$ cat src/rtl/instr_fetch_if.sv
// Bundle of the instruction fetch stage's three conversations: the
// instruction-memory read port, the valid/ready link to the decoder, and the
// redirect input from branch/jump resolution.
//
// Handshake semantics:
//   mem_req/mem_addr: once mem_req is high, mem_addr stays fixed until the
//     cycle in which mem_ack is high; mem_rdata is taken in that cycle.
//     A request is never withdrawn.
//   instr_valid/instr_ready: the head word moves on a rising edge where both
//     are high; instr/instr_pc stay fixed while instr_valid is high and
//     instr_ready is low.
//   redirect: level-sampled each edge, redirect_pc is taken in that cycle.
interface instr_fetch_if #(
    parameter int WORD_SIZE = 16
);
    logic                 mem_req;
    logic [WORD_SIZE-1:0] mem_addr;
    logic                 mem_ack;
    logic [WORD_SIZE-1:0] mem_rdata;
    logic [WORD_SIZE-1:0] instr;
    logic [WORD_SIZE-1:0] instr_pc;
    logic                 instr_valid;
    logic                 instr_ready;
    logic                 redirect;
    logic [WORD_SIZE-1:0] redirect_pc;

    // Fetch stage side.
    modport master (
        output mem_req, mem_addr, instr, instr_pc, instr_valid,
        input  mem_ack, mem_rdata, instr_ready, redirect, redirect_pc
    );

    // Memory / decoder / branch-unit side.
    modport slave (
        input  mem_req, mem_addr, instr, instr_pc, instr_valid,
        output mem_ack, mem_rdata, instr_ready, redirect, redirect_pc
    );
endinterface

$ cat src/rtl/instr_fetch.sv
// Instruction fetch stage: owns the program counter, keeps at most one memory
// read outstanding, buffers returned words in a 2-entry {word, pc} FIFO whose
// head feeds the decoder, and flushes/refetches on redirect.
module instr_fetch #(
    parameter int                   WORD_SIZE = 16,
    parameter logic [WORD_SIZE-1:0] RESET_PC  = '0
) (
    input  logic          clk,
    input  logic          rst_n,
    instr_fetch_if.master bus,
    output logic [1:0]    dbg_state,
    output logic [1:0]    dbg_count
);
    typedef enum logic [1:0] {
        IDLE    = 2'd0,
        REQ     = 2'd1,
        DISCARD = 2'd2
    } state_t;

    localparam logic [WORD_SIZE-1:0] PC_STEP = {{(WORD_SIZE-1){1'b0}}, 1'b1};

    state_t               state_q, state_d;
    logic                 req_q, req_d;
    logic [WORD_SIZE-1:0] addr_q, addr_d;
    logic [WORD_SIZE-1:0] fetch_pc_q, fetch_pc_d;
    logic [WORD_SIZE-1:0] pc_inc;
    logic [1:0]           count_q, count_d;
    logic                 issue_ok;
    logic                 push, pop;

    // FIFO slot 0 is always the head; slot 1 is the second-oldest word.
    logic [WORD_SIZE-1:0] word0_q, pc0_q, word1_q, pc1_q;

    assign pop    = (count_q != 2'd0) && bus.instr_ready;
    // Only a live request in REQ delivers data; a redirect in the same cycle
    // drops it together with the rest of the flushed stream.
    assign push   = (state_q == REQ) && bus.mem_ack && !bus.redirect;
    assign pc_inc = fetch_pc_q + PC_STEP;

    // Next-state, request and occupancy logic.
    always_comb begin
        state_d    = state_q;
        req_d      = req_q;
        addr_d     = addr_q;
        fetch_pc_d = fetch_pc_q;
        if (bus.redirect) begin
            count_d = 2'd0;
        end else begin
            count_d = count_q + 2'(push) - 2'(pop);
        end
        // A new request may go out only if its word is guaranteed a slot.
        issue_ok = (count_d <= 2'd1);

        unique case (state_q)
            IDLE: begin
                if (bus.redirect) begin
                    fetch_pc_d = bus.redirect_pc;
                    req_d      = 1'b1;
                    addr_d     = bus.redirect_pc;
                    state_d    = REQ;
                end else if (issue_ok) begin
                    req_d   = 1'b1;
                    addr_d  = fetch_pc_q;
                    state_d = REQ;
                end
            end
            REQ: begin
                if (bus.redirect) begin
                    fetch_pc_d = bus.redirect_pc;
                    if (bus.mem_ack) begin
                        addr_d = bus.redirect_pc;
                    end else begin
                        // The request cannot be withdrawn; wait it out.
                        state_d = DISCARD;
                    end
                end else if (bus.mem_ack) begin
                    fetch_pc_d = pc_inc;
                    if (issue_ok) begin
                        addr_d = pc_inc;
                    end else begin
                        req_d   = 1'b0;
                        state_d = IDLE;
                    end
                end
            end
            DISCARD: begin
                if (bus.redirect) begin
                    fetch_pc_d = bus.redirect_pc;
                end
                if (bus.mem_ack) begin
                    // FIFO is empty here, so the next fetch can go out at once.
                    addr_d  = bus.redirect ? bus.redirect_pc : fetch_pc_q;
                    state_d = REQ;
                end
            end
            default: begin
                req_d   = 1'b0;
                state_d = IDLE;
            end
        endcase
    end

    // FSM, request port, fetch PC and FIFO occupancy registers.
    always_ff @(posedge clk or negedge rst_n) begin
        if (!rst_n) begin
            state_q    <= IDLE;
            req_q      <= 1'b0;
            addr_q     <= RESET_PC;
            fetch_pc_q <= RESET_PC;
            count_q    <= 2'd0;
        end else begin
            state_q    <= state_d;
            req_q      <= req_d;
            addr_q     <= addr_d;
            fetch_pc_q <= fetch_pc_d;
            count_q    <= count_d;
        end
    end

    // FIFO storage: shift on pop, write the new word behind the survivors.
    always_ff @(posedge clk or negedge rst_n) begin
        if (!rst_n) begin
            word0_q <= '0;
            pc0_q   <= '0;
            word1_q <= '0;
            pc1_q   <= '0;
        end else if (!bus.redirect) begin
            if (pop) begin
                if (push && (count_q == 2'd1)) begin
                    word0_q <= bus.mem_rdata;
                    pc0_q   <= addr_q;
                end else begin
                    word0_q <= word1_q;
                    pc0_q   <= pc1_q;
                    if (push) begin
                        word1_q <= bus.mem_rdata;
                        pc1_q   <= addr_q;
                    end
                end
            end else if (push) begin
                if (count_q == 2'd0) begin
                    word0_q <= bus.mem_rdata;
                    pc0_q   <= addr_q;
                end else begin
                    word1_q <= bus.mem_rdata;
                    pc1_q   <= addr_q;
                end
            end
        end
    end

    assign bus.mem_req     = req_q;
    assign bus.mem_addr    = addr_q;
    assign bus.instr       = word0_q;
    assign bus.instr_pc    = pc0_q;
    assign bus.instr_valid = (count_q != 2'd0);

    assign dbg_state = state_q;
    assign dbg_count = count_q;
endmodule

$ cat src/flat_wrapper.sv
// flat-port wrapper written by rule: the top's interface ports become plain ports
module instr_fetch_flat 
#(
    parameter int                   WORD_SIZE = 16,
    parameter logic [WORD_SIZE-1:0] RESET_PC  = '0
)
  (clk, rst_n, dbg_state, dbg_count, bus_mem_req, bus_mem_addr, bus_instr, bus_instr_pc, bus_instr_valid, bus_mem_ack, bus_mem_rdata, bus_instr_ready, bus_redirect, bus_redirect_pc);
  instr_fetch_if #(.WORD_SIZE(WORD_SIZE)) bus_i ();
  input  logic clk;
  input  logic rst_n;
  output logic [1:0] dbg_state;
  output logic [1:0] dbg_count;
  output wire logic [$bits(bus_i.mem_req)-1:0] bus_mem_req;
  output wire logic [$bits(bus_i.mem_addr)-1:0] bus_mem_addr;
  output wire logic [$bits(bus_i.instr)-1:0] bus_instr;
  output wire logic [$bits(bus_i.instr_pc)-1:0] bus_instr_pc;
  output wire logic [$bits(bus_i.instr_valid)-1:0] bus_instr_valid;
  input wire logic [$bits(bus_i.mem_ack)-1:0] bus_mem_ack;
  input wire logic [$bits(bus_i.mem_rdata)-1:0] bus_mem_rdata;
  input wire logic [$bits(bus_i.instr_ready)-1:0] bus_instr_ready;
  input wire logic [$bits(bus_i.redirect)-1:0] bus_redirect;
  input wire logic [$bits(bus_i.redirect_pc)-1:0] bus_redirect_pc;
  assign bus_mem_req = bus_i.mem_req;
  assign bus_mem_addr = bus_i.mem_addr;
  assign bus_instr = bus_i.instr;
  assign bus_instr_pc = bus_i.instr_pc;
  assign bus_instr_valid = bus_i.instr_valid;
  assign bus_i.mem_ack = bus_mem_ack;
  assign bus_i.mem_rdata = bus_mem_rdata;
  assign bus_i.instr_ready = bus_instr_ready;
  assign bus_i.redirect = bus_redirect;
  assign bus_i.redirect_pc = bus_redirect_pc;
  instr_fetch #(.WORD_SIZE(WORD_SIZE), .RESET_PC(RESET_PC)) u_core (.clk(clk), .rst_n(rst_n), .bus(bus_i), .dbg_state(dbg_state), .dbg_count(dbg_count));
endmodule
$ cat config.mk
export PLATFORM = ihp-sg13g2
export DESIGN_NAME = instr_fetch_flat
export DESIGN_NICKNAME = d
export VERILOG_FILES = /design/src/rtl/instr_fetch_if.sv /design/src/rtl/instr_fetch.sv /design/src/flat_wrapper.sv
export SDC_FILE = /design/constraint.sdc
export NUM_CORES = 1
export LEC_CHECK = 0
export BUFFER_PORTS_ARGS = -buffer_cell sg13g2_buf_4
export CELL_PAD_IN_SITES_DETAIL_PLACEMENT = 1
export CELL_PAD_IN_SITES_GLOBAL_PLACEMENT = 1
export CORE_MARGIN = 30
export CORE_UTILIZATION = 30
export CTS_CLUSTER_SIZE = 6
export DETAILED_ROUTE_END_ITERATION = 8
export GPL_ROUTABILITY_DRIVEN = 0
export GPL_TIMING_DRIVEN = 0
export PLACE_DENSITY_LB_ADDON = 0.1
export SYNTH_ARGS = -nofsm -noshare
export SYNTH_HDL_FRONTEND = slang
export SYNTH_SLANG_ARGS = --single-unit
$ cat constraint.sdc
create_clock -name clk -period 2.65 [get_ports clk]
set_input_delay 0 -clock clk [delete_from_list [all_inputs] [get_ports clk]]
set_output_delay 0 -clock clk [all_outputs]
set_load 0.03 [all_outputs]
$ cat ihp-sg13g2_excerpts/config.mk
# Some lines of ihp-sg13g2/config.mk
# The design's config.mk overrides what is set with ?=.
export DONT_USE_CELLS += \
sg13g2_lgcp_1 \
sg13g2_sighold \
sg13g2_slgcp_1 \
sg13g2_dfrbp_2
export MIN_ROUTING_LAYER    ?= Metal2
export MAX_ROUTING_LAYER    ?= Metal5
$ cat ihp-sg13g2_excerpts/tech.lef
# Some lines of ihp-sg13g2/lef/sg13g2_tech.lef
LAYER Metal2
  TYPE ROUTING ;
  DIRECTION VERTICAL ;
  PITCH 0.48 ;
  WIDTH 0.20 ;
END Metal2
LAYER Metal3
  TYPE ROUTING ;
  DIRECTION HORIZONTAL ;
  PITCH 0.42 ;
  WIDTH 0.20 ;
END Metal3
LAYER Metal4
  TYPE ROUTING ;
  DIRECTION VERTICAL ;
  PITCH 0.48 ;
  WIDTH 0.20 ;
END Metal4
LAYER Metal5
  TYPE ROUTING ;
  DIRECTION HORIZONTAL ;
  PITCH 0.42 ;
  WIDTH 0.20 ;
END Metal5
# Some lines of ihp-sg13g2/lef/sg13g2_stdcell.lef
SITE CoreSite
  CLASS CORE ;
  SIZE 0.48 BY 3.78 ;
END CoreSite
$ cat ihp-sg13g2_excerpts/setRC.tcl
# Some lines of ihp-sg13g2/setRC.tcl
# kohm/um and pF/um, for estimates until the routed wires are extracted.
set_layer_rc -layer Metal2 -resistance 2.53519E-03 -capacitance 1.69121E-04
set_layer_rc -layer Metal3 -resistance 1.54329E-03 -capacitance 1.82832E-04
set_layer_rc -layer Metal4 -resistance 6.31424E-04 -capacitance 1.66454E-04
set_layer_rc -layer Metal5 -resistance 6.84051E-04 -capacitance 8.57431E-05
set_wire_rc -signal -resistance 2.07259E-03 -capacitance 1.73072E-04
set_wire_rc -clock -resistance 2.48603E-03 -capacitance 1.44812E-04
$ cat ihp-sg13g2_excerpts/cells.lib
/* Parts of the Liberty data used for synthesis and timing (excerpt, values as in the source).
   Cells: for some kinds of gate, the type with the most instances after synthesis of the first run.
   It also covers part of the worst setup path after layout of the first run. Delay tables are given
   for some arcs of that path. Of an arc's conditions, only those that set its delay on the path are
   kept. Everything else is left out. */
/* ihp-sg13g2/lib/sg13g2_stdcell_typ_1p20V_25C.lib */
library (sg13g2_stdcell_typ_1p20V_25C) {
  delay_model : table_lookup;
  capacitive_load_unit (1,pf);
  leakage_power_unit : "1pW";
  time_unit : "1ns";
  voltage_unit : "1V";
  input_threshold_pct_fall : 50;
  input_threshold_pct_rise : 50;
  nom_temperature : 25;
  nom_voltage : 1.2;
  output_threshold_pct_fall : 50;
  output_threshold_pct_rise : 50;
  slew_lower_threshold_pct_fall : 20;
  slew_lower_threshold_pct_rise : 20;
  slew_upper_threshold_pct_fall : 80;
  slew_upper_threshold_pct_rise : 80;
  operating_conditions (sg13g2_stdcell_typ_1p20V_25C) {
    process : 1;
    temperature : 25;
    voltage : 1.2;
  }
  lu_table_template (TIMING_DELAY_7x7ds1) {
    variable_1 : input_net_transition;
    variable_2 : total_output_net_capacitance;
  }
  cell (sg13g2_buf_1) {
    area : 7.2576;
    pin (X) {
      direction : "output";
      function : "A";
      timing () {
        related_pin : "A";
        timing_sense : positive_unate;
        timing_type : combinational;
        cell_rise (TIMING_DELAY_7x7ds1) {
          index_1 ("0.0186, 0.0966, 0.174, 0.3294, 0.6408, 1.263, 2.5074");
          index_2 ("0.001, 0.0234, 0.039, 0.0648, 0.108, 0.18, 0.3");
          values ( \
            "0.0497009, 0.115315, 0.158891, 0.230819, 0.350969, 0.551218, 0.884669", \
            "0.0829743, 0.149228, 0.192875, 0.26469, 0.385024, 0.585176, 0.91895", \
            "0.103788, 0.170779, 0.214343, 0.286279, 0.406452, 0.606907, 0.940268", \
            "0.132908, 0.202704, 0.246186, 0.317797, 0.437829, 0.63809, 0.971759", \
            "0.172056, 0.249008, 0.292117, 0.363637, 0.483223, 0.683356, 1.01661", \
            "0.224761, 0.315172, 0.358203, 0.429152, 0.5489, 0.747993, 1.08054", \
            "0.295565, 0.406667, 0.45348, 0.525325, 0.64542, 0.845755, 1.1786" \
          );
        }
      }
    }
    pin (A) {
      direction : "input";
      capacitance : 0.00226339;
    }
  }
  cell (sg13g2_dfrbpq_1) {
    area : 48.9888;
    cell_leakage_power : 510.516;
    pin (Q) {
      direction : "output";
      function : "IQ";
    }
    pin (CLK) {
      direction : "input";
      capacitance : 0.00276968;
    }
    pin (D) {
      direction : "input";
      capacitance : 0.00141962;
    }
    pin (RESET_B) {
      direction : "input";
      capacitance : 0.00508666;
    }
    ff (IQ,IQN) {
      clear : "RESET_B'";
      clocked_on : "CLK";
      next_state : "D";
    }
  }
  cell (sg13g2_mux2_1) {
    area : 18.144;
    cell_leakage_power : 246.339;
    pin (X) {
      direction : "output";
      function : "(!S*A0)+(S*A1)";
      timing () {
        related_pin : "S";
        timing_sense : negative_unate;
        timing_type : combinational;
        when : "(A0 * !A1)";
        cell_fall (TIMING_DELAY_7x7ds1) {
          index_1 ("0.0186, 0.0966, 0.174, 0.3294, 0.6408, 1.263, 2.5074");
          index_2 ("0.001, 0.0234, 0.039, 0.0648, 0.108, 0.18, 0.3");
          values ( \
            "0.138607, 0.204684, 0.240811, 0.299048, 0.395457, 0.555442, 0.821987", \
            "0.171992, 0.237997, 0.274246, 0.332492, 0.428918, 0.58914, 0.855724", \
            "0.193266, 0.259153, 0.295551, 0.353757, 0.450214, 0.610351, 0.876965", \
            "0.223782, 0.289763, 0.326061, 0.384371, 0.480781, 0.640974, 0.90745", \
            "0.268417, 0.334422, 0.370815, 0.429111, 0.525507, 0.685743, 0.952196", \
            "0.330238, 0.396961, 0.433315, 0.491585, 0.588106, 0.748273, 1.01484", \
            "0.412935, 0.481315, 0.517845, 0.576458, 0.672935, 0.833431, 1.0999" \
          );
        }
      }
    }
    pin (A0) {
      direction : "input";
      capacitance : 0.00278055;
    }
    pin (A1) {
      direction : "input";
      capacitance : 0.00288461;
    }
    pin (S) {
      direction : "input";
      capacitance : 0.00505031;
    }
  }
  cell (sg13g2_nand2_1) {
    area : 7.2576;
    cell_leakage_power : 81.2456;
    pin (Y) {
      direction : "output";
      function : "!(A*B)";
    }
    pin (A) {
      direction : "input";
      capacitance : 0.00288593;
    }
    pin (B) {
      direction : "input";
      capacitance : 0.00297812;
    }
  }
  cell (sg13g2_o21ai_1) {
    area : 9.072;
    cell_leakage_power : 126.64;
    pin (Y) {
      direction : "output";
      function : "!((A1+A2)*B1)";
    }
    pin (A1) {
      direction : "input";
      capacitance : 0.00337155;
    }
    pin (A2) {
      direction : "input";
      capacitance : 0.0033406;
    }
    pin (B1) {
      direction : "input";
      capacitance : 0.00320963;
    }
  }
}
# ---- After elaboration in Yosys (flattened, before gate mapping)
# Cells that the tools add are included.
dict set report totals {
  input_bits 37
  ff_bits 101
  out_inout_bits 54
  word_cells 93
}
dict set report classes {
  muxes 45
  n_eq_ne 14
  order_cmp 1
  n_reduce_logical 19
  n_addsub 3
  bitwise 2
}
# operator n
set op_table {}
lappend op_table {{$mux 16} 28}
lappend op_table {{$pmux 16 s3} 1}
lappend op_table {{$pmux 16 s2} 1}
lappend op_table {{$add 16x1->16 const B} 1}
lappend op_table {{$mux 2} 8}
lappend op_table {{$reduce_and 5->1} 3}
lappend op_table {{$ne 2x2->1 const B} 5}
lappend op_table {{$ne 3x3->1 const B} 3}
lappend op_table {{$reduce_bool 2->1} 4}
lappend op_table {{$ne 3x2->1 const B} 2}
lappend op_table {{$pmux 2 s3} 1}
lappend op_table {{$mux 1} 5}
lappend op_table {{$eq 2x1->1 const B} 2}
lappend op_table {{$logic_and 1x1->1} 4}
lappend op_table {{$logic_not 2->1} 2}
lappend op_table {{$reduce_and 4->1} 1}
lappend op_table {{$pmux 1 s3} 1}
lappend op_table {{$reduce_and 3->1} 1}
lappend op_table {{$reduce_bool 3->1} 1}
lappend op_table {{$add 2x1->2} 1}
lappend op_table {{$eq 2x2->1 const B} 1}
lappend op_table {{$le 2x1->1 const B} 1}
lappend op_table {{$ne 2x1->1 const B} 1}
lappend op_table {{$not 1->1} 2}
lappend op_table {{4 further kinds} 4}

# ---- Longest topological paths before layout
# Gate-level depths: netlist of the first run.
dict set report depth {
  depth_word 11
  depth_mapped 9
  depth_no_buf 6
}

# ---- Least setup slack after synthesis of the first run
# OpenSTA, ideal clock, no wires.
dict set report synth_path {
  path_type {register to register}
  startpoint {register u_core.state_q[0] (netlist: u_core.dbg_state[0])}
  endpoint {register u_core.addr_q[10] (netlist: u_core.bus.mem_addr[10])}
  slack_ns 1.204
  setup_ns 0.123
  period_less_slack_ns 1.446
  t_arrival_ns 1.323
  path_stages_with_launch 9
  path_buffers 3
  t_required_ns 2.527
  cell_sequence {dfrbpq_1 -> buf_16 -> nor2b_2 -> a22oi_1 -> nor4_2 -> a21o_2 -> buf_8 -> buf_16 -> mux2_1}
}
dict set report synth_via {
  elab_chain_len 9
  word_cells_on_any_way 16
  cone_classes {add/sub (2); order compare (1); eq/ne (6); mux (2); reduce/logical (5)}
}
# element line
set synth_rtl {}
lappend synth_rtl {{from (decl)} instr_fetch.sv:22} ;# state_t state_q, state_d;
lappend synth_rtl {{from (signal assigned)} instr_fetch.sv:112} ;# state_q <= state_d;
lappend synth_rtl {{$eq 2x1->1 *} instr_fetch.sv:37} ;# assign push = (state_q == REQ) && bus.mem_ack && !bus.redirect;
lappend synth_rtl {{$logic_and 1x1->1 * (2 in series)} instr_fetch.sv:37}
lappend synth_rtl {{$add 2x1->2 *} instr_fetch.sv:49} ;# count_d = count_q + 2'(push) - 2'(pop);
lappend synth_rtl {{$sub 2x1->2 *} instr_fetch.sv:49}
lappend synth_rtl {{$mux 2 *} instr_fetch.sv:46} ;# if (bus.redirect) begin
lappend synth_rtl {{via u_core.count_d[1]} instr_fetch.sv:27} ;# logic [1:0] count_q, count_d;
lappend synth_rtl {{$le 2x1->1 *} instr_fetch.sv:52} ;# issue_ok = (count_d <= 2'd1);
lappend synth_rtl {{$ne 3x2->1 (no source line)} -}
lappend synth_rtl {{$reduce_and 5->1 (no source line) *} -}
lappend synth_rtl {{to (signal assigned)} instr_fetch.sv:114} ;# addr_q <= addr_d;
lappend synth_rtl {{to (decl)} instr_fetch.sv:24} ;# logic [WORD_SIZE-1:0] addr_q, addr_d;
# The timed path passes the listed nets; every way through them passes the cells marked *.
# A chain may end at the register's enable or synchronous reset.

# ---- Final worst setup path of the first run
dict set report layout_path {
  startpoint {register u_core.state_q[0] (netlist: u_core.dbg_state[0])}
  endpoint {register u_core.addr_q[7] (netlist: u_core.bus.mem_addr[7])}
}
# The elaborated chain is that of the path after synthesis.

# ---- Use of the excerpt's cells after synthesis of the first run
# cell_type n area_um2
set synth_cells_by_type {}
lappend synth_cells_by_type {mux2_1 108 1959.6}
lappend synth_cells_by_type {dfrbpq_1 101 4947.9}
lappend synth_cells_by_type {o21ai_1 40 362.9}
lappend synth_cells_by_type {nand2_1 23 166.9}
lappend synth_cells_by_type {buf_1 15 108.9}
lappend synth_cells_by_type {{types not in the excerpt (29)} 161 1743.1}
lappend synth_cells_by_type {total 448 9289.2}

# ---- Cell delays on the worst setup path of the routed design of the first run
# Extracted parasitics: loads include the wires, and delays are computed at the effective capacitance, not at the whole load.
dict set report layout_launch {
  path_type {register to register}
  launch_clk_at_ns 0.2987
}
# cell_type pins edges input_wire_delay_ns in_slew_ns output_load_pF arc_delay_ns t_out_ns
set layout_arcs {}
lappend layout_arcs {dfrbpq_1 {CLK to Q} {rise to rise} 0.0000 0.0312 0.0227 0.2255 0.5242}
lappend layout_arcs {buf_16 {A to X} {rise to rise} 0.0002 0.0987 0.0146 0.0970 0.6214}
lappend layout_arcs {buf_1 {A to X} {rise to rise} 0.0002 0.0215 0.0336 0.1449 0.7664}
lappend layout_arcs {nor2b_2 {B_N to Y} {rise to rise} 0.0003 0.1423 0.0366 0.2370 1.0038}
lappend layout_arcs {a22oi_1 {A1 to Y} {rise to fall} 0.0008 0.1645 0.0070 0.1265 1.1310}
lappend layout_arcs {nor4_2 {B to Y} {fall to rise} 0.0001 0.0877 0.0244 0.2693 1.4004}
lappend layout_arcs {a21o_2 {A2 to X} {rise to rise} 0.0006 0.2556 0.0108 0.1874 1.5885}
lappend layout_arcs {buf_8 {A to X} {rise to rise} 0.0001 0.0436 0.0741 0.0954 1.6840}
lappend layout_arcs {buf_16 {A to X} {rise to rise} 0.0025 0.0495 0.0215 0.0749 1.7615}
lappend layout_arcs {buf_1 {A to X} {rise to rise} 0.0002 0.0207 0.0473 0.1826 1.9442}
lappend layout_arcs {mux2_1 {S to X} {rise to fall} 0.0002 0.1971 0.0024 0.2020 2.1465}
dict set report layout_capture {
  t_arrival_ns 2.1465
  t_required_ns 2.8287
  slack_ns 0.6822
}

==> results.md, run 1 <==
- For this run, the total global-route usage over all layers was measured as 0.0538.
- In this run the post-CTS setup repair buffer count came out at 0.
- The die outline height is 236 um.
- The mapped netlist covers between 9000 and 10000 um^2.
- The layout has between 1500 and 2000 filler cells.
- The hold violation count in the final report is 0.
- The number of antenna diodes is 0.
- The share of the synthesized area in the top cell type is 0.533.
- For this configuration, the core starts out at a cell density of 0.304.
- Of the total power, the share spent switching nets is 0.242.
- Grouping stages by cell kind, the critical path spends the most delay in buffers and inverters.
- The via count of the first global-routing pass was ~4500.
- Of the total power, combinational logic draws 0.249.
- The latest clock arrival within the worst-skew pair is 0.30 ns.
- In the post-synthesis netlist, the cell with the most instances is sg13g2_mux2_1.
- The first global-routing pass estimated 33000 um of wire.
- The area growth from synthesis to final layout is 30.6%.
- The Yosys warning count is 1.
- The overall via count from detail_route is around 3900.
- Internal power comes to around 4.4 mW.
- The CTS tree is done.
- The die area is roughly 56000 um^2.
- The highest net fanout along the worst path is 8.
- The initial antenna violation count is 0.
- Dividing the final minimum period by the clock period gives 0.743.
- The critical path data required time is 2.83 ns.
- Of the total power, the clock network draws 0.241.
- Of the synthesized area, sequential elements account for 0.533.
- The type of the worst setup path is reg2reg.
- The detailed-router iteration count before antenna repair is 4.
- The remaining max-slew budget at the tightest pin is 0.850.
- The sequential cell fraction of total power is 0.510.
- The cell sitting at the root of the clock tree is a sg13g2_buf_8.
- The post-synthesis average cell area is 20.7 um^2.
- After detailed routing, the average wire length per cell comes to approximately 35 um.
- After floorplanning, the core was divided into 46 placement rows.
- The synthesized net count is around 490.
- The power per cell area is about 480 nW/um^2.
- The slowest stage cell on the critical path is sg13g2_nor4_2.
- The number of max-slew violations in the final report is 0.
- On the final layout, the worst clock skew is about 0.0046 ns.
- The region available for standard cell placement spans ~31000 um^2.
- The DRC violation count after routing is 0.
- The largest total area in the synthesized netlist belongs to sg13g2_dfrbpq_1.
- For the final routed database, the setup TNS stands at 0 ns.
- In this run, the number of DRC markers left after iteration 0 of detailed routing was 139.
- The startpoint class of the critical path is a register.
- The total of flip-flops plus latches after synthesis is a little over 100.
- IR analysis of the VDD net gives a maximum drop of approximately 2.5 mV.
- The max-fanout violation count was 1.
- The number of nets in the finished design is 659.
- The post-route minimum period is 1.97 ns.
- The final setup violation count is 0.
- The clock-pin slew on the worst setup and hold paths is around 0.03 ns.
- The final wirelength is 22200 um.
- The width of the die is 236 um.
- The dominant register cell in the synthesized netlist is sg13g2_dfrbpq_1.
- Traced cell by cell, the critical path runs through buf_16 > buf_1 > nor2b_2 > a22oi_1 > nor4_2 > a21o_2 > buf_8 > buf_16 > buf_1 > mux2_1.
- Excluding fillers, the count of instances in the completed layout stands at between 600 and 700.
- The synthesized netlist contains 34 unique library cells.
- At the worst endpoint, the arrival time is 2.15 ns.
- The checks that failed: max-fanout violations.
- Once the clock tree was built, the resizer swapped 0 gates to a different size.
- For this design the top-level I/O count stands at between 90 and 100.
- The leakage power is between 1000 and 1500 nW.
- The number of clock buffers added by TritonCTS is 17.
- Entering global routing, the biggest net connects 17 pins.
- The switching power is between 1 and 1.5 mW.
- The transition at the pin with the smallest max-transition slack is between 0.3 and 0.4 ns.
- Setup repair after global routing left no endpoint under its margin.
- Global routing finished with a remaining overflow of 0.
- After technology mapping, the gate count stands at ~450.
- The number of antenna-violating nets in the routed design is 0.
- The count of inserted tapcells is 0.
- The H-tree was split into 4 levels.
- In this run the deepest clock path goes through 2 buffers.
- By count the netlist is led by sg13g2_mux2_1, sg13g2_dfrbpq_1, sg13g2_o21ai_1.
- The worst hold path belongs to the class in2reg.
- The total power is approximately 5.8 mW.
- In this design, the stage delay of the slowest critical-path cell is around 0.27 ns.
- The highest clock rate is slightly above 500 MHz.
- The run finished, with violations left.
- The ratio of routed vias to standard cells is around 6.3.
- The core occupancy in the finished layout is 0.397.
- The sink count of the clock tree is approximately 100.
- The capturing element type of the critical path is a register.
- Yosys attributes the largest share of cell area to sg13g2_dfrbpq_1, sg13g2_mux2_1, sg13g2_o21ai_1.
- The number of port buffers is between 80 and 90.
- For flop-to-flop paths, the worst setup slack is about 0.7 ns.
- The tool flagged a number of max-cap violations equal to 0.
- Once detailed placement completed, the half-perimeter wirelength came to about 17000 um.
- The fraction of layout instances using a drive strength above 1 is 0.216.
- Counting tap cells, the placed design contains a total of around 570 instances.
- Together, buffers and inverters on the worst path number 5.
-- stage by stage --
stage	area (um^2)	setup WS [ns]	hold slack, ns
2_1_floorplan	9290	1.20	0.0970
3_3_place_gp	10600	1.04	0.131
3_5_place_dp	10900	0.642	0.136
4_1_cts	12100	0.632	0.00204
5_1_grt	12100	0.474	0.00985
6_report	12100	0.682	0.0234
-- sequential cells by signal (all words and copies together), names as in the netlist --
| name | cells |
|---|---|
| u_core.pc1_q | 16 |
| u_core.fetch_pc_q | 16 |
| u_core.bus.instr | 16 |
| u_core.bus.mem_req | 1 |
| u_core.dbg_count | 2 |
| u_core.bus.instr_pc | 16 |
| u_core.bus.mem_addr | 16 |
| u_core.word1_q | 16 |
| u_core.dbg_state | 2 |
-- power groups by stage --
stage	logic, mW	clock network [mW]	registers, mW
floorplan	0.549	0	3.19
global placement	1.41	0	2.96
detailed placement	1.44	0	2.97
CTS	1.48	1.43	2.96
global route	1.56	1.49	3.00
finish	1.44	1.39	2.95
-- cells by family after synthesis --
| logic type | Yosys count | synth area share |
|---|---|---|
| AO/OA/AOI/OAI | 83 | 0.0874 |
| multiplexers | 108 | 0.211 |
| AND/OR/NAND/NOR | 104 | 0.103 |
| XOR/XNOR | 9 | 0.0141 |
| buffers and inverters | 43 | 0.0522 |
| flip-flops | 101 | 0.533 |
-- worst paths after layout --
path,to,startpoint,cells past startpoint
worst max-delay path,u_core.bus.mem_addr[7],u_core.dbg_state[0],10
worst min-delay path,u_core.fetch_pc_q[15],bus_redirect_pc[15],4
worst max register to register,u_core.bus.mem_addr[7],u_core.dbg_state[0],10
worst min register to register,u_core.bus.mem_addr[15],u_core.bus.mem_addr[15],2
max in group asynchronous,u_core.pc1_q[14],rst_n,5
min in group asynchronous,u_core.fetch_pc_q[10],rst_n,3
-- worst reg2reg max path, delay by kind of cell, from the launching register on --
| kind | cells | stage delay [ns] |
|---|---|---|
| AOI/OAI and AO/OA | 2 | 0.32 |
| buffers and inverters | 5 | 0.61 |
| and+or+nand+nor | 2 | 0.51 |
| DFF | 1 | 0.23 |
| muxes | 1 | 0.20 |
-- cell usage in the layout, fill, tap and decap left out, types with 3 or more instances in the layout --
cell and n:
sg13g2_mux2_1 108, sg13g2_dfrbpq_1 101, sg13g2_buf_4 92, sg13g2_buf_1 52, sg13g2_o21ai_1 40, sg13g2_dlygate4sd3_1 29, sg13g2_nand2_1 23, sg13g2_a21oi_1 21
sg13g2_buf_16 18, sg13g2_inv_1 18, sg13g2_nor2_1 16, sg13g2_a22oi_1 14, sg13g2_nor3_1 14, sg13g2_buf_2 12, sg13g2_nor2b_1 10, sg13g2_or2_1 7
sg13g2_nand2b_1 7, sg13g2_nand3_1 6, sg13g2_buf_8 5, sg13g2_xnor2_1 5, sg13g2_a21o_1 5, sg13g2_and4_1 4, sg13g2_and2_1 4, sg13g2_xor2_1 4
sg13g2_nand2_2 3
-- metal layers --
metal	wire length (um)	global-route usage	vias up
Metal1	-	-	2030
Metal2	11800	0.128	1897
Metal3	10300	0.0904	19
Metal4	128	0.000788	0
Metal5	0	0	-
-- area by class of cell --
type,count,area (um^2),area share
Buffer,36,446,0.0368
Clock buffer,17,749,0.0618
Clock inverter,11,59.9,0.00493
Inverter,7,38.1,0.00314
Multi-Input combinational cell,304,3860,0.318
Sequential cell,101,4950,0.408
Timing Repair Buffer,155,2030,0.168
-- repair_timing --
action	4_1_cts	5_1_grt
hold endpoints to repair	51	0
endpoints found under the setup margin	0	0
hold buffers	29	0
Power figures use the tool's default switching activity.
==> run 2, diff against run 1 <==
Settings changed: ABC_AREA set to 1.
Clock period 2.65 ns to 1.65 ns, I/O delays scaled along.
==> results.md, run 2 <==
- Result of the run: finished, violations left (unchanged).
- Violations in the final reports: max-fanout violations (unchanged).
- The largest voltage drop on the vdd net came to 18.6 mV (was 2.55 mV).
- The highest clock rate is 659 MHz (was 508 MHz).
- The remaining max-slew budget at the tightest pin came to 0.888 (was 0.850).
- The signal arrival time at the worst endpoint is 1.70 ns (was 2.15 ns).
- The setup slack of the critical path after layout was 0.133 ns (was 0.682 ns).
- In this design, the critical path's most frequently occurring cell is sg13g2_nand2_2.
- The final wirelength is 23000 um (was 22200 um).
- The number of distinct library cells after synthesis is 27 (was 34).
- The total global routing track utilization is 0.0573 (was 0.0538).
- The DRC violation count after routing is 0 (unchanged).
- The number of nets in the finished design was 754 (was 659).
- Most frequent cells in the layout: sg13g2_nand2_1, sg13g2_dfrbpq_1, sg13g2_buf_4, sg13g2_inv_1, sg13g2_buf_1 (was sg13g2_mux2_1, sg13g2_dfrbpq_1, sg13g2_buf_4, sg13g2_buf_1, sg13g2_o21ai_1).
- The via count of the first global-routing pass came to 4810 (was 4453).
- The post-synthesis instance total is 547 (was 448).
- The delay of the slowest cell on the worst path came to 0.23 ns (was 0.27 ns).
- The total length of routed Metal4 wires is 170 um (was 128 um).
- The dominant register cell in the synthesized netlist is sg13g2_dfrbpq_1 (unchanged).
- The transition at the pin with the smallest max-transition slack is 0.281 ns (was 0.375 ns).
- The capturing element type of the critical path is a register (unchanged).
- The share of synthesized area occupied by flip-flops and latches came to 0.546 (was 0.533).
- The wire length of the first global-routing pass is 35000 um (was 33000 um).
- The post-synthesis average cell area is 16.6 um^2 (was 20.7 um^2).
- The Yosys warning count is 1 (unchanged).
- The die outline height is 234 um (was 236 um).
- The sequential cell area is 4950 um^2 (unchanged).
- The total of flip-flops plus latches after synthesis is 101 (unchanged).
- The most common cell after layout, fill and taps aside is sg13g2_nand2_1 (was sg13g2_mux2_1).
- The die area is 54700 um^2 (was 55700 um^2).
- The sink count of the clock tree is 101 (unchanged).
- The count of inserted tapcells is 0 (unchanged).
- The worst min-delay path class is in2reg (unchanged).
- The instance area after placement is 10600 um^2 (was 10900 um^2).
- The share of the synthesized area in the top cell type is 0.546 (was 0.533).
- The starting DRC count in detailed routing is 155 (was 139).
- The most frequent cell after synthesis is sg13g2_nand2_1 (was sg13g2_mux2_1).
- The post-route minimum period is 1.52 ns (was 1.97 ns).
- The setup slack at placement is -0.0562 ns (was 0.642 ns).
- The leakage power is 1130 nW (was 1210 nW).
- The largest net degree at the start of global routing is 17 (unchanged).
- The number of max-slew violations in the final report was 0 (unchanged).
- The worst hold slack across all endpoints came to 0.0240 ns (was 0.0234 ns).
- The category of cells accounting for the largest share of critical-path delay is simple AND/OR/NAND/NOR gates (was buffers and inverters).
- The number of antenna diodes is 0 (unchanged).
- The initial antenna violation count is 0 (unchanged).
- The average wire per cell in the routed design is 31.6 um (was 35.2 um).
- The area growth from synthesis to final layout is 30.2% (was 30.6%).
- The core occupancy in the finished layout is 0.400 (was 0.397).
- The sum of buffers and inverters on the critical path is 4 (was 5).
- The clock-pin slew on the worst setup and hold paths is 0.03 ns (about the same).
- The count of H-tree levels built during CTS was 4 (unchanged).
- The slowest stage cell on the critical path was sg13g2_dfrbpq_1 (was sg13g2_nor4_2).
- Top post-synthesis cells by area: sg13g2_dfrbpq_1, sg13g2_nand2_1, sg13g2_mux2_1 (was sg13g2_dfrbpq_1, sg13g2_mux2_1, sg13g2_o21ai_1).
- The fraction of layout instances using a drive strength above 1 was 0.230 (was 0.216).
- The latest clock arrival within the worst-skew pair is 0.30 ns (about the same).
- The max-fanout violation count was 1 (unchanged).
- The largest family of logic cells by synthesized area is simple AND/OR/NAND/NOR gates (was multiplexers).
- The CTS root buffer was sg13g2_buf_8 (unchanged).
- The max-cap check violation count was 0 (unchanged).
- The I/O pin total is 91 (unchanged).
- The filler cell count came to 2050 (was 1986).
- The mapped cell area is 9060 um^2 (was 9290 um^2).
- The maximum clock skew at final layout is 0.00466 ns (was 0.00458 ns).
- The final setup violation count is 0 (unchanged).
- The power per cell area is 886 nW/um^2 (was 476 nW/um^2).
- The final clock period utilization by the worst path came to 0.919 (was 0.743).
- The total number of placement rows is 45 (was 46).
- The synthesized net count was 584 (was 485).
- The mux cell area share after synthesis was 0.0641 (was 0.211).
- The hold violation count in the final report is 0 (unchanged).
- The total global routing overflow is 0 (unchanged).
- The post-synthesis cell type with the largest combined area is sg13g2_dfrbpq_1 (unchanged).
- The total area of multi-input combinational cells is 3370 um^2 (was 3860 um^2).
- The overall via count from detail_route was 4248 (was 3946).
- The number of clock buffers inserted by TritonCTS was 17 (unchanged).
- The startpoint class of the critical path was a register (unchanged).
- The compound-gate portion of the synthesized area is 0.113 (was 0.0874).
- The critical path data required time is 1.83 ns (was 2.83 ns).
- The width of the die is 234 um (was 236 um).
- Commonest cells in the synthesized netlist: sg13g2_nand2_1, sg13g2_dfrbpq_1, sg13g2_inv_1 (was sg13g2_mux2_1, sg13g2_dfrbpq_1, sg13g2_o21ai_1).
- The effective utilization at floorplan is 0.307 (was 0.304).
- The xor/xnor cell area share of the yosys netlist is 0.00160 (was 0.0141).
- Worst-path cell chain: inv_4 > nand2_2 > nor2_2 > nand2_2 > nand2_2 > nand2_2 > a21oi_1 > nand3_1 > buf_8 > buf_16 > buf_2 > nand2_2 > nand2_1 (was buf_16 > buf_1 > nor2b_2 > a22oi_1 > nor4_2 > a21o_2 > buf_8 > buf_16 > buf_1 > mux2_1).
- The detailed-placement wirelength estimate is 18100 um (was 17300 um).
- The final non-filler cell area was 11800 um^2 (was 12100 um^2).
- The number of port buffers is 89 (unchanged).
- The wire length on Metal2 was 12400 um (was 11800 um).
- The detailed-router iteration count before antenna repair was 4 (unchanged).
- The simple-gate share of the synthesized area is 0.193 (was 0.103).
- The total core area is 29500 um^2 (was 30500 um^2).
- The CTS tree was done (unchanged).
- The maximum buffer depth of the clock tree is 2 (unchanged).
- The number of antenna-violating nets in the routed design is 0 (unchanged).
- The ratio of routed vias to standard cells is 5.85 (was 6.25).
- The type of the worst setup path is reg2reg (unchanged).
- The highest net fanout along the worst path is 8 (unchanged).
- The Metal3 wire length was 10400 um (was 10300 um).
==> run 2: cell types whose count changed in the layout (fill, tap and decap cells not counted), sizes merged, moves of 12 or more <==
cell and delta:
nand2 +139, mux2 -76, inv +59, a21oi +23, a22oi +21, o21ai -13
dlygate4sd3 -12
==> run 2: cell type report <==
class                           instances  area share
Clock inverter                         11     0.00508
Multi-Input combinational cell        351       0.286
Timing Repair Buffer                  151       0.163
Inverter                               66      0.0322
Clock buffer                           17      0.0635
Sequential cell                       101       0.420
Buffer                                 29      0.0311
==> run 2: power breakdown <==
part	switching, mW	total, mW	internal, mW
registers	0.483	5.25	4.77
clock network	0.768	2.24	1.47
logic	1.64	2.96	1.32
==> run 2: worst register-to-register path: stages, from the launching register on <==
cell and delay (ns):
sg13g2_dfrbpq_1 0.23, sg13g2_inv_4 0.05, sg13g2_nand2_2 0.08, sg13g2_nor2_2 0.13, sg13g2_nand2_2 0.08, sg13g2_nand2_2 0.04
sg13g2_nand2_2 0.07, sg13g2_a21oi_1 0.10, sg13g2_nand3_1 0.19, sg13g2_buf_8 0.14, sg13g2_buf_16 0.08, sg13g2_buf_2 0.14
sg13g2_nand2_2 0.05, sg13g2_nand2_1 0.04
==> run 2: final timing paths <==
kind	cells past startpoint	from	end	slack, ns
worst max-delay path	13	u_core.dbg_state[1]	u_core.bus.mem_addr[1]	0.13
worst min-delay path	5	bus_redirect_pc[4]	u_core.bus.mem_addr[4]	0.02
worst max register to register	13	u_core.dbg_state[1]	u_core.bus.mem_addr[1]	0.13
worst min register to register	2	u_core.bus.mem_req	u_core.bus.mem_req	0.29
max in group asynchronous	4	rst_n	u_core.bus.instr[0]	0.94
min in group asynchronous	2	rst_n	u_core.word1_q[6]	0.03
==> run 2: kinds of logic (layout without fill, tap and decap cells) <==
kind of cell | Yosys count | count (layout)
buffers and inverters | 95 | 274
AO/OA/AOI/OAI | 106 | 106
multiplexers | 32 | 32
XOR/XNOR | 1 | 1
AND/OR/NAND/NOR | 212 | 212
flip-flops | 101 | 101
==> run 2: metal layers <==
metal / global-route usage / up-vias / part of all wire
Metal2: 0.142 / 2010 / 0.54
Metal3: 0.0927 / 19 / 0.45
Metal1: - / 2219 / -
Metal4: 0 / 0 / 0.0074
Metal5: 0 / - / 0
==> run 2: repair_timing <==
action,4_1_cts,5_1_grt
setup buffers,0,5
pin swaps,0,3
endpoints found under the hold margin,33,0
gates resized for setup,2,9
hold buffers,17,0
endpoints found under the setup margin,9,60
==> run 2: stage by stage <==
step / std cells / setup TNS [ns] / power, mW
final: 726 / 0 / 10.5
after global routing: 726 / -0.0262 / 11.0
after CTS: 721 / 0 / 10.6
after detailed placement: 676 / -0.372 / 8.26
after global placement: 636 / 0 / 8.15
after floorplan: 547 / 0 / 6.86
==> run 3, diff against run 2 <==
Settings changed: ABC_AREA 1 to unset, SKIP_LAST_GASP set to 1.
==> results.md, run 3 (synthesis results as in run 1) <==
- Result of the run: finished, violations left (unchanged).
- Violations in the final reports: max-fanout violations (unchanged).
- The number of standard cells in the final layout excluding fillers is 647 (was 726).
- Worst-path cell chain: buf_16 > buf_4 > nor2b_2 > nand2_2 > o21ai_1 > nor2b_2 > buf_4 > buf_2 > buf_8 > mux2_1 (was inv_4 > nand2_2 > nor2_2 > nand2_2 > nand2_2 > nand2_2 > a21oi_1 > nand3_1 > buf_8 > buf_16 > buf_2 > nand2_2 > nand2_1).
- The DRC violation count after routing was 0 (unchanged).
- The power share of the clock group was 0.239 (was 0.214).
- The filler cell count is 1980 (was 2050).
- The area growth from synthesis to final layout is 34.0% (was 30.2%).
- The count of H-tree levels built during CTS is 4 (unchanged).
- The hold violation count in the final report is 0 (unchanged).
- The number of clock buffers inserted by TritonCTS was 17 (unchanged).
- The CTS root buffer is sg13g2_buf_8 (unchanged).
- The capturing element type of the critical path is a register (unchanged).
- The wire length of the first global-routing pass came to 33100 um (was 35000 um).
- The sink count of the clock tree is 101 (unchanged).
- The remaining max-slew budget at the tightest pin is 0.897 (was 0.888).
- The max-cap check violation count is 0 (unchanged).
- Setup repair after global routing left no endpoint under its margin.
- The count of inserted tapcells is 0 (unchanged).
- The overall via count from detail_route is 3979 (was 4248).
- The maximum clock skew at final layout is 0.00485 ns (was 0.00466 ns).
- The I/O pin total is 91 (unchanged).
- The max-fanout violation count is 1 (unchanged).
- The cell count after placement is 574 (was 676).
- The wire length on Metal2 is 11800 um (was 12400 um).
- The starting DRC count in detailed routing was 125 (was 155).
- The clock-pin slew on the worst setup and hold paths was 0.03 ns (about the same).
- The sequential cell fraction of total power is 0.507 (was 0.503).
- The power per cell area came to 750 nW/um^2 (was 886 nW/um^2).
- The instance area after placement is 10900 um^2 (was 10600 um^2).
- The detailed-router iteration count before antenna repair is 4 (unchanged).
- The initial antenna violation count is 0 (unchanged).
- The total global routing track utilization is 0.0540 (was 0.0573).
- The post-route minimum period is 1.52 ns (about the same).
- The detailed-placement wirelength estimate is 17300 um (was 18100 um).
- The category of cells accounting for the largest share of critical-path delay was buffers and inverters (was simple AND/OR/NAND/NOR gates).
- The ratio of routed vias to standard cells is 6.15 (was 5.85).
- The total number of placement rows is 46 (was 45).
- The largest net degree at the start of global routing is 17 (unchanged).
- The part of the power in combinational logic was 0.254 (was 0.283).
- The total core area is 30500 um^2 (was 29500 um^2).
- The setup slack of the critical path after layout is 0.125 ns (was 0.133 ns).
- The die outline height is 236 um (was 234 um).
- The transition at the pin with the smallest max-transition slack is 0.257 ns (was 0.281 ns).
- The total global routing overflow is 0 (unchanged).
- The via count of the first global-routing pass is 4475 (was 4810).
- The highest clock rate was 656 MHz (was 659 MHz).
- The total power was 9.33 mW (was 10.5 mW).
- The internal power is 7.07 mW (was 7.56 mW).
- The leakage power is 1190 nW (was 1130 nW).
- The latest clock arrival within the worst-skew pair is 0.30 ns (about the same).
- The type of the worst setup path is reg2reg (unchanged).
- The worst hold slack across all endpoints is 0.0229 ns (was 0.0240 ns).
- The fraction of layout instances using a drive strength above 1 is 0.241 (was 0.230).
- The switching share of power is 0.242 (was 0.277).
- The most common cell after layout, fill and taps aside was sg13g2_mux2_1 (was sg13g2_nand2_1).
- The Metal3 wire length is 10400 um (about the same).
- The highest net fanout along the worst path is 8 (unchanged).
- The number of antenna-violating nets in the routed design is 0 (unchanged).
- The maximum buffer depth of the clock tree came to 2 (unchanged).
- The slowest stage cell on the critical path is sg13g2_dfrbpq_2 (was sg13g2_dfrbpq_1).
- The delay of the slowest cell on the worst path is 0.21 ns (was 0.23 ns).
- The setup slack at placement is -0.358 ns (was -0.0562 ns).
- The final clock period utilization by the worst path is 0.924 (was 0.919).
- The die area came to 55700 um^2 (was 54700 um^2).
- The average wire per cell in the routed design was 34.6 um (was 31.6 um).
- The worst min-delay path class is in2reg (unchanged).
- The final non-filler cell area is 12500 um^2 (was 11800 um^2).
- The critical path data required time came to 1.83 ns (about the same).
- The CTS tree is done (unchanged).
- The number of max-slew violations in the final report is 0 (unchanged).
- The startpoint class of the critical path was a register (unchanged).
- The signal arrival time at the worst endpoint is 1.70 ns (about the same).
- The largest voltage drop on the vdd net is 4.28 mV (was 18.6 mV).
- The effective utilization at floorplan came to 0.304 (was 0.307).
- The number of port buffers is 89 (unchanged).
- The number of antenna diodes is 0 (unchanged).
- The total length of routed Metal4 wires came to 210 um (was 170 um).
- The sum of buffers and inverters on the critical path is 5 (was 4).
- The switching power is 2.26 mW (was 2.89 mW).
- Most frequent cells in the layout: sg13g2_mux2_1, sg13g2_dfrbpq_1, sg13g2_buf_4, sg13g2_buf_1, sg13g2_o21ai_1 (was sg13g2_nand2_1, sg13g2_dfrbpq_1, sg13g2_buf_4, sg13g2_inv_1, sg13g2_buf_1).
- The number of nets in the finished design is 675 (was 754).
- The width of the die is 236 um (was 234 um).
- The final setup violation count was 0 (unchanged).
- The final wirelength is 22400 um (was 23000 um).
run 3: cell count changes in the layout (fill, tap and decap cells not counted), sizes merged, moves of 12 or more:
cell,before,now
nand2,165,26
inv,77,18
mux2,32,108
o21ai,27,40
dlygate4sd3,17,29
buf,180,195
a21oi,44,21
a22oi,35,14
run 3: stage by stage:
step / setup TNS [ns] / utilization
global route: 0 / 0.408
finish: 0 / 0.408
floorplan: 0 / -
global placement: 0 / 0.346
detailed placement: -18.67 / 0.355
CTS: -0.00818 / 0.401
run 3: power by group through the flow:
stage          Clock [mW]  Combinational (mW)  Sequential, mW
6_report             2.23                2.37            4.73
5_1_grt              2.39                2.56            4.82
4_1_cts              2.30                2.39            4.75
3_5_place_dp            0                2.32            4.78
3_3_place_gp            0                2.27            4.76
2_1_floorplan           0               0.882            5.12
run 3: final timing paths:
path	startpoint	depth (start not counted)	end	slack, ns
max	u_core.dbg_state[0]	10	u_core.bus.instr[5]	0.13
min	bus_redirect_pc[15]	4	u_core.fetch_pc_q[15]	0.02
max reg2reg	u_core.dbg_state[0]	10	u_core.bus.instr[5]	0.13
min reg2reg	u_core.bus.mem_addr[15]	2	u_core.bus.mem_addr[15]	0.31
max in group asynchronous	rst_n	5	u_core.pc1_q[14]	0.82
min in group asynchronous	rst_n	3	u_core.fetch_pc_q[10]	0.33
run 3: worst reg2reg max path, stage delays in order (launching register included):
cell             delay (ns)
sg13g2_dfrbpq_2        0.21
sg13g2_buf_16          0.08
sg13g2_buf_4           0.10
sg13g2_nor2b_2         0.16
sg13g2_nand2_2         0.11
sg13g2_o21ai_1         0.10
sg13g2_nor2b_2         0.13
sg13g2_buf_4           0.13
sg13g2_buf_2           0.12
sg13g2_buf_8           0.11
sg13g2_mux2_1          0.17
run 3: layer usage:
layer / vias to the layer above / share of wire / track usage
Metal1: 2060 / - / -
Metal2: 1896 / 0.53 / 0.128
Metal3: 23 / 0.46 / 0.0910
Metal4: 0 / 0.0094 / 0.000788
Metal5: - / 0 / 0
run 3: cell type report:
cell class	count	area (um^2)	area share
Buffer	36	494	0.0396
Timing Repair Buffer	171	2280	0.183
Multi-Input combinational cell	304	3880	0.312
Sequential cell	101	4950	0.398
Clock buffer	17	749	0.0602
Clock inverter	11	59.9	0.00481
Inverter	7	38.1	0.00306
run 3: what timing repair did:
item	4_1_cts	5_1_grt
setup buffers	4	12
hold buffers	29	0
hold endpoints to repair	51	0
gates cloned	0	0
pin swaps	1	5
gates resized for setup	23	17
setup endpoints to repair	77	56
